[src/rtl/apple2_sdram_pkg.sv]
// Shared definitions for the Apple II SDRAM slot arbiter: port indices,
// arbiter states, slot timing defaults and the per-slot grant picker.
package apple2_sdram_pkg;

    localparam int SLOT_LEN_DEF  = 8;
    localparam int RD_OFFSET_DEF = 6;

    typedef enum logic [1:0] {
        PORT_CPU = 2'd0,
        PORT_DMA = 2'd1,
        PORT_DL  = 2'd2
    } port_e;

    typedef enum logic [1:0] {
        ST_IDLE   = 2'd0,
        ST_WAIT   = 2'd1,
        ST_ACTIVE = 2'd2
    } arb_state_e;

    // One-hot grant {dl, dma, cpu}. CPU always wins; DMA and DL share the
    // remaining slots, with dl_prio choosing the winner when both ask.
    function automatic logic [2:0] pick_port(
        input logic cpu_req,
        input logic dma_req,
        input logic dl_req,
        input logic dl_prio
    );
        logic [2:0] grant;
        grant = 3'b000;
        if (cpu_req) begin
            grant = 3'b001;
        end else if (dma_req && dl_req) begin
            grant = dl_prio ? 3'b100 : 3'b010;
        end else if (dma_req) begin
            grant = 3'b010;
        end else if (dl_req) begin
            grant = 3'b100;
        end else begin
            grant = 3'b000;
        end
        return grant;
    endfunction

endpackage

[src/rtl/sdram_slot_timer.sv]
// Slot timer: detects the rising edge of the 14 MHz reference and runs the
// phase counter 0..SLOT_LEN-1 inside each slot, holding at the last phase.
module sdram_slot_timer
    import apple2_sdram_pkg::*;
#(
    parameter int SLOT_LEN = SLOT_LEN_DEF,
    parameter int PHASE_W  = $clog2(SLOT_LEN)
) (
    input  logic               clk,
    input  logic               init_n,
    input  logic               clkref,
    output logic               slot_start,
    output logic [PHASE_W-1:0] phase
);

    logic               clkref_q;
    logic [PHASE_W-1:0] phase_q;
    logic [PHASE_W-1:0] phase_d;

    // The previous sample resets high so a reference already high when reset
    // releases is not mistaken for a fresh edge.
    assign slot_start = clkref & ~clkref_q;
    assign phase      = phase_q;

    // Phase counter next state: restart on slot start, saturate at the end.
    always_comb begin
        phase_d = phase_q;
        if (slot_start) begin
            phase_d = {PHASE_W{1'b0}};
        end else if (phase_q < PHASE_W'(SLOT_LEN - 1)) begin
            phase_d = phase_q + PHASE_W'(1);
        end else begin
            phase_d = phase_q;
        end
    end

    // Reference sample and phase registers.
    always_ff @(posedge clk or negedge init_n) begin
        if (!init_n) begin
            clkref_q <= 1'b1;
            phase_q  <= {PHASE_W{1'b0}};
        end else begin
            clkref_q <= clkref;
            phase_q  <= phase_d;
        end
    end

endmodule

[src/rtl/sdram_arbiter.sv]
// Three-port SDRAM slot arbiter (CPU, disk DMA, ROM/image download).
// One access per clkref slot: the granted port's request is presented on the
// sd_* bus for the whole slot and completes with a single ack at RD_OFFSET.
// Build option: define SDRAM_ARB_DL_EN to arbitrate the download port; when
// undefined the download port is never granted and its outputs stay at zero.
module sdram_arbiter
    import apple2_sdram_pkg::*;
#(
    parameter int ADDR_W    = 25,
    parameter int RD_OFFSET = RD_OFFSET_DEF,
    parameter int SLOT_LEN  = SLOT_LEN_DEF
) (
    input  logic              clk,
    input  logic              init_n,
    input  logic              clkref,

    input  logic              cpu_req,
    input  logic              cpu_we,
    input  logic              cpu_aux,
    input  logic [ADDR_W-1:0] cpu_addr,
    input  logic [7:0]        cpu_din,
    output logic [15:0]       cpu_dout,
    output logic              cpu_ack,

    input  logic              dma_req,
    input  logic              dma_we,
    input  logic              dma_aux,
    input  logic [ADDR_W-1:0] dma_addr,
    input  logic [7:0]        dma_din,
    output logic [15:0]       dma_dout,
    output logic              dma_ack,

    input  logic              dl_req,
    input  logic              dl_we,
    input  logic              dl_aux,
    input  logic [ADDR_W-1:0] dl_addr,
    input  logic [7:0]        dl_din,
    output logic [15:0]       dl_dout,
    output logic              dl_ack,

    output logic [ADDR_W-1:0] sd_addr,
    output logic              sd_we,
    output logic              sd_aux,
    output logic [7:0]        sd_din,
    input  logic [15:0]       sd_dout
);

    localparam int PHASE_W = $clog2(SLOT_LEN);

    logic               slot_start_s;
    logic [PHASE_W-1:0] phase_s;
    logic               dl_req_s;
    logic [2:0]         pick_s;
    logic               capture_s;

    arb_state_e         state_q, state_d;
    logic               grant_vld_q, grant_vld_d;
    port_e              grant_port_q, grant_port_d;
    logic               grant_we_q, grant_we_d;
    logic               dl_prio_q, dl_prio_d;

    logic [ADDR_W-1:0]  sd_addr_q, sd_addr_d;
    logic               sd_we_q, sd_we_d;
    logic               sd_aux_q, sd_aux_d;
    logic [7:0]         sd_din_q, sd_din_d;
    logic [15:0]        cpu_dout_q, cpu_dout_d;
    logic [15:0]        dma_dout_q, dma_dout_d;
    logic [15:0]        dl_dout_q, dl_dout_d;
    logic [2:0]         ack_q, ack_d;

    sdram_slot_timer #(
        .SLOT_LEN (SLOT_LEN),
        .PHASE_W  (PHASE_W)
    ) u_slot_timer (
        .clk        (clk),
        .init_n     (init_n),
        .clkref     (clkref),
        .slot_start (slot_start_s),
        .phase      (phase_s)
    );

`ifdef SDRAM_ARB_DL_EN
    assign dl_req_s = dl_req;
    assign dl_ack   = ack_q[2];
    assign dl_dout  = dl_dout_q;
`else
    logic unused_dl_s;
    assign dl_req_s    = 1'b0;
    assign dl_ack      = 1'b0;
    assign dl_dout     = 16'd0;
    assign unused_dl_s = ^{dl_req, dl_dout_q, ack_q[2]};
`endif

    assign pick_s = pick_port(cpu_req, dma_req, dl_req_s, dl_prio_q);

    // Data is latched on the edge that enters phase RD_OFFSET so the new dout
    // and the ack become visible together; a restarting slot cancels it.
    assign capture_s = (state_q == ST_ACTIVE) && grant_vld_q && !slot_start_s &&
                       (phase_s == PHASE_W'(RD_OFFSET - 1));

    assign cpu_ack  = ack_q[0];
    assign dma_ack  = ack_q[1];
    assign cpu_dout = cpu_dout_q;
    assign dma_dout = dma_dout_q;
    assign sd_addr  = sd_addr_q;
    assign sd_we    = sd_we_q;
    assign sd_aux   = sd_aux_q;
    assign sd_din   = sd_din_q;

    // Arbiter state register.
    always_ff @(posedge clk or negedge init_n) begin
        if (!init_n) begin
            state_q <= ST_IDLE;
        end else begin
            state_q <= state_d;
        end
    end

    // Next-state logic: every slot start enters ACTIVE, the end of the slot
    // drops back to WAIT.
    always_comb begin
        state_d = state_q;
        case (state_q)
            ST_IDLE: begin
                if (slot_start_s) state_d = ST_ACTIVE;
                else              state_d = ST_IDLE;
            end
            ST_WAIT: begin
                if (slot_start_s) state_d = ST_ACTIVE;
                else              state_d = ST_WAIT;
            end
            ST_ACTIVE: begin
                if (slot_start_s)                               state_d = ST_ACTIVE;
                else if (phase_s == PHASE_W'(SLOT_LEN - 1))     state_d = ST_WAIT;
                else                                            state_d = ST_ACTIVE;
            end
            default: state_d = ST_IDLE;
        endcase
    end

    // Grant, SDRAM bus and completion next-state logic.
    always_comb begin
        grant_vld_d  = grant_vld_q;
        grant_port_d = grant_port_q;
        grant_we_d   = grant_we_q;
        dl_prio_d    = dl_prio_q;
        sd_addr_d    = sd_addr_q;
        sd_we_d      = sd_we_q;
        sd_aux_d     = sd_aux_q;
        sd_din_d     = sd_din_q;
        cpu_dout_d   = cpu_dout_q;
        dma_dout_d   = dma_dout_q;
        dl_dout_d    = dl_dout_q;
        ack_d        = 3'b000;

        if (slot_start_s) begin
            grant_vld_d = |pick_s;
            if (pick_s[0]) begin
                grant_port_d = PORT_CPU;
                grant_we_d   = cpu_we;
                sd_addr_d    = cpu_addr;
                sd_we_d      = cpu_we;
                sd_aux_d     = cpu_aux;
                sd_din_d     = cpu_din;
            end else if (pick_s[1]) begin
                grant_port_d = PORT_DMA;
                grant_we_d   = dma_we;
                dl_prio_d    = 1'b1;
                sd_addr_d    = dma_addr;
                sd_we_d      = dma_we;
                sd_aux_d     = dma_aux;
                sd_din_d     = dma_din;
            end else if (pick_s[2]) begin
                grant_port_d = PORT_DL;
                grant_we_d   = dl_we;
                dl_prio_d    = 1'b0;
                sd_addr_d    = dl_addr;
                sd_we_d      = dl_we;
                sd_aux_d     = dl_aux;
                sd_din_d     = dl_din;
            end else begin
                // Dummy read: keep the bus fields, just make sure no write.
                grant_we_d = 1'b0;
                sd_we_d    = 1'b0;
            end
        end else if (capture_s) begin
            grant_vld_d = 1'b0;
            case (grant_port_q)
                PORT_CPU: begin
                    ack_d[0] = 1'b1;
                    if (!grant_we_q) cpu_dout_d = sd_dout;
                    else             cpu_dout_d = cpu_dout_q;
                end
                PORT_DMA: begin
                    ack_d[1] = 1'b1;
                    if (!grant_we_q) dma_dout_d = sd_dout;
                    else             dma_dout_d = dma_dout_q;
                end
                PORT_DL: begin
                    ack_d[2] = 1'b1;
                    if (!grant_we_q) dl_dout_d = sd_dout;
                    else             dl_dout_d = dl_dout_q;
                end
                default: ack_d = 3'b000;
            endcase
        end else begin
            ack_d = 3'b000;
        end
    end

    // Grant bookkeeping, SDRAM bus and port result registers.
    always_ff @(posedge clk or negedge init_n) begin
        if (!init_n) begin
            grant_vld_q  <= 1'b0;
            grant_port_q <= PORT_CPU;
            grant_we_q   <= 1'b0;
            dl_prio_q    <= 1'b0;
            sd_addr_q    <= {ADDR_W{1'b0}};
            sd_we_q      <= 1'b0;
            sd_aux_q     <= 1'b0;
            sd_din_q     <= 8'd0;
            cpu_dout_q   <= 16'd0;
            dma_dout_q   <= 16'd0;
            dl_dout_q    <= 16'd0;
            ack_q        <= 3'b000;
        end else begin
            grant_vld_q  <= grant_vld_d;
            grant_port_q <= grant_port_d;
            grant_we_q   <= grant_we_d;
            dl_prio_q    <= dl_prio_d;
            sd_addr_q    <= sd_addr_d;
            sd_we_q      <= sd_we_d;
            sd_aux_q     <= sd_aux_d;
            sd_din_q     <= sd_din_d;
            cpu_dout_q   <= cpu_dout_d;
            dma_dout_q   <= dma_dout_d;
            dl_dout_q    <= dl_dout_d;
            ack_q        <= ack_d;
        end
    end

endmodule

[config.mk]
export PLATFORM = ihp-sg13g2
export DESIGN_NAME = sdram_arbiter
export DESIGN_NICKNAME = d
export VERILOG_FILES = /design/src/rtl/apple2_sdram_pkg.sv /design/src/rtl/sdram_slot_timer.sv /design/src/rtl/sdram_arbiter.sv
export SDC_FILE = /design/constraint.sdc
export NUM_CORES = 1
export LEC_CHECK = 0
export ABC_AREA = 1
export BUFFER_PORTS_ARGS = -buffer_cell sg13g2_buf_4
export CAP_MARGIN = 30
export CORE_ASPECT_RATIO = 1.1
export CORE_UTILIZATION = 41
export CTS_BUF_LIST = sg13g2_buf_8
export CTS_CLUSTER_DIAMETER = 40
export DETAILED_ROUTE_END_ITERATION = 16
export GPL_ROUTABILITY_DRIVEN = 0
export GPL_TIMING_DRIVEN = 0
export PLACE_DENSITY = 0.74
export SLEW_MARGIN = 20
export SYNTH_ARGS = -nofsm -noshare
export SYNTH_HDL_FRONTEND = slang
export SYNTH_SLANG_ARGS = --single-unit
[constraint.sdc]
create_clock -name clk -period 1 [get_ports clk]
set_input_delay 0.2 -clock clk [delete_from_list [all_inputs] [get_ports clk]]
set_output_delay 0.2 -clock clk [all_outputs]
set_load 0.02 [all_outputs]
==> flow_summary.json, run 1 <==
{
  "dp_slack_ns": -0.4863,
  "route.detailed.vias_per_inst": 5.483,
  "finalSetupViolations": 32,
  "maxSlewViolCount": 0,
  "synth.top_cells.by_area": "dfrbpq_1 (58%), nand2_1 (12%), o21ai_1 (10%), nand4_1 (5.4%), nand2b_1 (4.8%)",
  "result_of_the_run": "finished, violations left",
  "worstSkewPairLatency_ns": 0.23,
  "timing.critical_path.buf_inv": 3,
  "port_buffers": 159,
  "post-route-worst-setup-slack_ns": -0.1227,
  "area_of_the_mapped_netlist_mm2": 0.006448,
  "synth.lib_cells_used.distinct": 18,
  "grt_first_pass_wirelength_um": 27810,
  "dr.pass1.iters": 4,
  "post-route-util_pct": 67.68,
  "critPathLaunchType": "flop",
  "place_hpwl_um": 14730,
  "cts_bufs_inserted": 17,
  "pins_over_their_fanout_limit": 1,
  "final_antenna_net_count": 0,
  "syn2layout_area_growth_pct": 60.58,
  "fin_nets": 788,
  "critical_path_class": "reg2reg",
  "antenna-diode-count": 0,
  "grtUsageTotal_pct": 9.820,
  "crit_path_leading_delay_family": "simple AND/OR/NAND/NOR gates",
  "taps": 0,
  "fin_area_mm2": 0.01035,
  "synthCells": 395,
  "wirelength_um": 18980,
  "first_iter_violations": 179,
  "grt_overflow_total": 0,
  "chipHeight_um": 166.5,
  "start_util_pct": 42.15,
  "required_ns": 1.10,
  "power_total_mw": 10.31,
  "sequential_share_of_the_synthesized_area_pct": 58.50,
  "hold_ws_ns": 0.09976,
  "path_cells": "nor2_2 -> nand2_2 -> nor2_2 -> buf_1 -> buf_8 -> buf_8 -> nand4_1 -> nand2_2",
  "fmax_ghz": 0.8907,
  "maxCapViolCount": 0,
  "ios": 213,
  "worst-endpoint-arrival_ns": 1.23,
  "post_detailed_route_wirelength_per_cell_um": 28.68,
  "final-hold-violation-count": 0,
  "clkTransAtPathRegs_ns": 0.03,
  "synth_top_area_cell": "dfrbpq_1",
  "most_frequent_cells_in_the_layout": "buf_4 (173), nand2_1 (75), o21ai_1 (73), dfrbpq_1 (73), buf_1 (68)",
  "clock_tree.buffer_depth": 2,
  "root_buffer": "buf_8",
  "path_max_fanout": 6,
  "tns_ns": -2.912,
  "grt_start_max_net_pins": 17,
  "crit_path_end_kind": "flop",
  "synth-seq-cells": 77,
  "fin_crit_sh_pct": 112.3,
  "critical-path-slowest-cell": "dfrbpq_1",
  "skew_ns": 0.005628,
  "ir_worst_vdd_v": 0.01908,
  "first_global_vias": 3881,
  "tritoncts": "done",
  "final_common_cell": "buf_4",
  "detailed_place.area_mm2": 0.009148,
  "chipWidth_um": 154.6,
  "dp.cells": 608,
  "synthesis.area_per_instance_um2": 16.33,
  "die_footprint_mm2": 0.02574,
  "critical_path.max_stage_delay_ns": 0.21,
  "power_density_mw_per_mm2": 995.7,
  "initial_antenna_violation_count": 0,
  "path_class_of_the_lowest_slack_min_delay_path": "in2reg",
  "vias": 3630,
  "synth.top_cell.area_share_pct": 58.50,
  "rsz_0062_raised_after_global_routing": "yes",
  "violations": "max-fanout violations, negative setup slack",
  "h-tree-depth": 4,
  "drt_drc_violations_left": 0,
  "post_layout_nonfiller_instances": 662,
  "maxSlewHeadroom_pct": 90.31,
  "total_leakage_power_nw": 406.7,
  "floorplan.core_area_mm2": 0.01530,
  "post_route_cells_drive_above_1_share_pct": 40.79,
  "placement_rows": 34,
  "numClockSinks": 77,
  "finalWorstPathRequiredPeriod_ns": 1.123,
  "worstMarginPinSlew_ns": 0.2429,
  "yosys_warnings": 1
}
report_power, final:
group / switching, mW / internal (mW)
clock: 0.805 / 1.24
combinational: 1.33 / 1.38
sequential: 0.327 / 5.23
total: 2.46 / 7.85
timing repair:
item	in CTS	in global routing
endpoints found under the setup margin	65	86
gates resized for setup	62	52
hold buffers	0	0
pin swaps	9	7
setup buffers	40	6
synth_stat cells:
| library cell | number |
|---|---|
| a21oi_1 | 4 |
| a221oi_1 | 1 |
| buf_1 | 40 |
| buf_2 | 1 |
| buf_4 | 4 |
| dfrbpq_1 | 77 |
| inv_1 | 9 |
| nand2_1 | 105 |
| nand2_2 | 2 |
| nand2b_1 | 34 |
| nand3_1 | 3 |
| nand4_1 | 32 |
| nor2_1 | 3 |
| nor2_2 | 3 |
| nor2b_1 | 1 |
| nor3_1 | 2 |
| o21ai_1 | 73 |
| tielo | 1 |
sequential cells by signal, indices dropped and copies added (netlist names):
register / cells
u_slot_timer.phase: 3
sd_aux: 1
state_q: 2
dma_dout: 16
sd_we: 1
cpu_dout: 16
sd_addr: 25
grant_vld_q: 1
ack_q: 2
u_slot_timer.clkref_q: 1
sd_din: 8
grant_port_q: 1
routing by layer:
| metal | up-vias | GRT usage, % | wire length [µm] |
|---|---|---|---|
| Metal1 | 1894 | - | - |
| Metal2 | 1626 | 23.85 | 9678 |
| Metal3 | 110 | 16.15 | 8774 |
| Metal4 | 0 | 0.06975 | 531 |
| Metal5 | - | 0 | 0 |
worst register-to-register path, delay by kind of cell, from the launching register on:
family,cells,stage delay (ns)
buffers and inverters,3,0.30
and+or+nand+nor,5,0.51
DFF,1,0.21
final timing paths:
kind	startpoint	to	slack, ns	cells after the start
worst max-delay path	state_q[0]	cpu_dout[2]	-0.12	8
worst min-delay path	clkref	u_slot_timer.clkref_q	0.1	2
worst max register to register	state_q[0]	cpu_dout[2]	-0.12	8
worst min register to register	dma_dout[7]	dma_dout[7]	0.29	2
max in group asynchronous	init_n	sd_addr[6]	0.09	4
min in group asynchronous	init_n	u_slot_timer.phase[2]	0.32	2
cell families (layout without fill, tap and decap cells):
family                 Yosys count  count (layout)  share of synthesized area (%)
AO/OA/AOI/OAI                   78              78                          11.06
buffers and inverters           54             305                          6.303
flip-flops                      77              77                          58.50
other                            1              17                         0.1125
AND/OR/NAND/NOR                185             185                          24.03
area by class of cell:
| class | instances | area (µm²) |
|---|---|---|
| Clock inverter | 3 | 16.33 |
| Multi-Input combinational cell | 263 | 2390 |
| Fill cell | 737 | 4944 |
| Buffer | 44 | 439.1 |
| Sequential cell | 77 | 3779 |
| Inverter | 9 | 54.43 |
| Clock buffer | 17 | 401.0 |
| Tie cell | 17 | 123.4 |
| Timing Repair Buffer | 232 | 3152 |
No activity file was read; power rests on OpenSTA's default activity.
==> inputs of run 2 (changes only) <==
TNS_END_PERCENT = 50   (was default)
==> run 2 against run 1 <==
The run still ends with max-fanout violations, negative setup slack unresolved. Power about the same. Fmax increased by 2.6%. First-iteration DRC count increased by 4.5%. Global-route usage about the same. Sequential cell count unchanged. Die area unchanged. Critical endpoint is now dma_dout[1]. Highest routed layer unchanged.
==> flow_summary.json, run 2 (synthesis results as in run 1) <==
{
  "result_of_the_run": "finished, violations left",
  "violations": "max-fanout violations, negative setup slack",
  "start_util_pct": 42.15,
  "placement_rows": 34,
  "rsz_0062_raised_after_global_routing": "yes",
  "wirelength_um": 18820,
  "final_antenna_net_count": 0,
  "root_buffer": "buf_8",
  "post_detailed_route_wirelength_per_cell_um": 28.39,
  "critPathLaunchType": "flop",
  "post-route-worst-setup-slack_ns": -0.09453,
  "post-route-util_pct": 67.73,
  "total_leakage_power_nw": 406.0,
  "fin_nets": 789,
  "postCtsHoldBufs": 0,
  "drt_drc_violations_left": 0,
  "fmax_ghz": 0.9136,
  "maxSlewHeadroom_pct": 90.30,
  "power_density_mw_per_mm2": 994.3,
  "fin_crit_sh_pct": 109.5,
  "path_cells": "inv_2 -> nor2_2 -> nand2_2 -> nor2_2 -> nand3_1 -> buf_4 -> buf_8 -> buf_16 -> nand2_2 -> nand2_1",
  "h-tree-depth": 4,
  "finalWorstPathRequiredPeriod_ns": 1.095,
  "grt_start_max_net_pins": 17,
  "ir_worst_vdd_v": 0.01909,
  "required_ns": 1.11,
  "dr.pass1.iters": 4,
  "pwr-share-seq_pct": 54.0,
  "first_iter_violations": 187,
  "hold_ws_ns": 0.1001,
  "grt_overflow_total": 0,
  "syn2layout_area_growth_pct": 60.69,
  "cell_internal_pwr_mw": 7.850,
  "chipHeight_um": 166.5,
  "fillCellCount": 736,
  "vias": 3629,
  "crit_path_end_kind": "flop",
  "first_global_vias": 3892,
  "power_switching_share_pct": 23.81,
  "chipWidth_um": 154.6,
  "most_frequent_cells_in_the_layout": "buf_4 (173), nand2_1 (76), o21ai_1 (73), dfrbpq_1 (73), buf_1 (68)",
  "switching_power_mw": 2.453,
  "critical-path-slowest-cell": "dfrbpq_2",
  "path_max_fanout": 8,
  "place_hpwl_um": 14730,
  "clock_tree.buffer_depth": 2,
  "power_frac_comb_pct": 26.2,
  "critical_path_class": "reg2reg",
  "initial_antenna_violation_count": 0,
  "clkTransAtPathRegs_ns": 0.03,
  "grt_first_pass_wirelength_um": 27840,
  "die_footprint_mm2": 0.02574,
  "worstSkewPairLatency_ns": 0.23,
  "cts_bufs_inserted": 17,
  "port_buffers": 159,
  "final-hold-violation-count": 0,
  "path_class_of_the_lowest_slack_min_delay_path": "in2reg",
  "grtUsageTotal_pct": 9.828,
  "numClockSinks": 77,
  "critical_path.max_stage_delay_ns": 0.19,
  "floorplan.core_area_mm2": 0.01530,
  "post_route_cells_drive_above_1_share_pct": 40.87,
  "ios": 213,
  "finalSetupViolations": 32,
  "worstMarginPinSlew_ns": 0.2433,
  "final_common_cell": "buf_4",
  "maxSlewViolCount": 0,
  "clk_network_pwr_share_pct": 19.9,
  "taps": 0,
  "skew_ns": 0.005721,
  "antenna-diode-count": 0,
  "pins_over_their_fanout_limit": 1,
  "maxCapViolCount": 0,
  "largest_register_ff_count": 25,
  "tritoncts": "done",
  "multi_input_comb_area_mm2": 0.002386,
  "route.detailed.vias_per_inst": 5.474,
  "register_cell_area_after_layout_mm2": 0.003779,
  "worst-endpoint-arrival_ns": 1.20
}
==> run 2: changes by cell type in the layout (fill, tap and decap cells not counted) <==
cell     change
buf_2        +1
inv_1        -1
inv_2        +1
nand2_1      +1
nand2_2      -1
==> run 2: worst paths after layout <==
check | slack [ns] | cells past startpoint | startpoint | end
max reg2reg | -0.09 | 10 | state_q[1] | dma_dout[1]
min in group asynchronous | 0.32 | 2 | init_n | u_slot_timer.phase[2]
min | 0.10 | 2 | clkref | u_slot_timer.clkref_q
max in group asynchronous | 0.10 | 4 | init_n | sd_din[3]
max | -0.09 | 10 | state_q[1] | dma_dout[1]
min reg2reg | 0.29 | 2 | dma_dout[4] | dma_dout[4]
==> run 2: metal layers <==
layer	vias up	share of wire (%)	routed length [µm]	track usage, %
Metal5	-	0	0	0
Metal4	0	3.4	636	0.06975
Metal3	117	47	8753	16.20
Metal2	1621	50	9432	23.84
Metal1	1891	-	-	-
==> run 2: worst max-delay path, delay by kind of cell (launching register included) <==
kind                   cells  cell delay [ns]
buffers and inverters      4             0.31
DFF                        1             0.19
and+or+nand+nor            6             0.47
==> run 2: power groups by stage <==
stage | logic [mW] | clock network [mW] | registers, mW
finish | 2.70 | 2.05 | 5.56
global route | 2.92 | 2.19 | 5.62
CTS | 2.63 | 2.07 | 5.53
detailed placement | 2.33 | 0 | 5.54
global placement | 2.22 | 0 | 5.52
floorplan | 0.608 | 0 | 5.86
==> run 2: repair_timing <==
item / CTS / global route
setup buffers: 40 / 6
endpoints found under the setup margin: 65 / 86
pin swaps: 9 / 7
gates resized for setup: 65 / 51
==> run 2: per-stage QoR <==
step / cell area [µm²] / setup slack [ns] / TNS (ns) / cells / total power [mW]
3_5_place_dp: 9148 / -0.4863 / -22.54 / 608 / 7.866
4_1_cts: 10150 / -0.05507 / -1.021 / 668 / 10.23
3_3_place_gp: 8872 / -0.2325 / -11.02 / 570 / 7.741
2_1_floorplan: 6565 / 0.06546 / 0 / 411 / 6.471
5_1_grt: 10360 / -0.1853 / -5.040 / 663 / 10.73
6_report: 10360 / -0.09453 / -2.100 / 663 / 10.30
==> run 2: cell type report <==
cell class	instances	share of cell area, %
clock inverters	3	0.1576
plain buffers	45	4.325
repair buffers	232	30.42
inverters	9	0.5428
clock buffers	17	3.870
tie cells	17	1.191
multi-input cells	263	23.03
flip-flops and latches	77	36.47
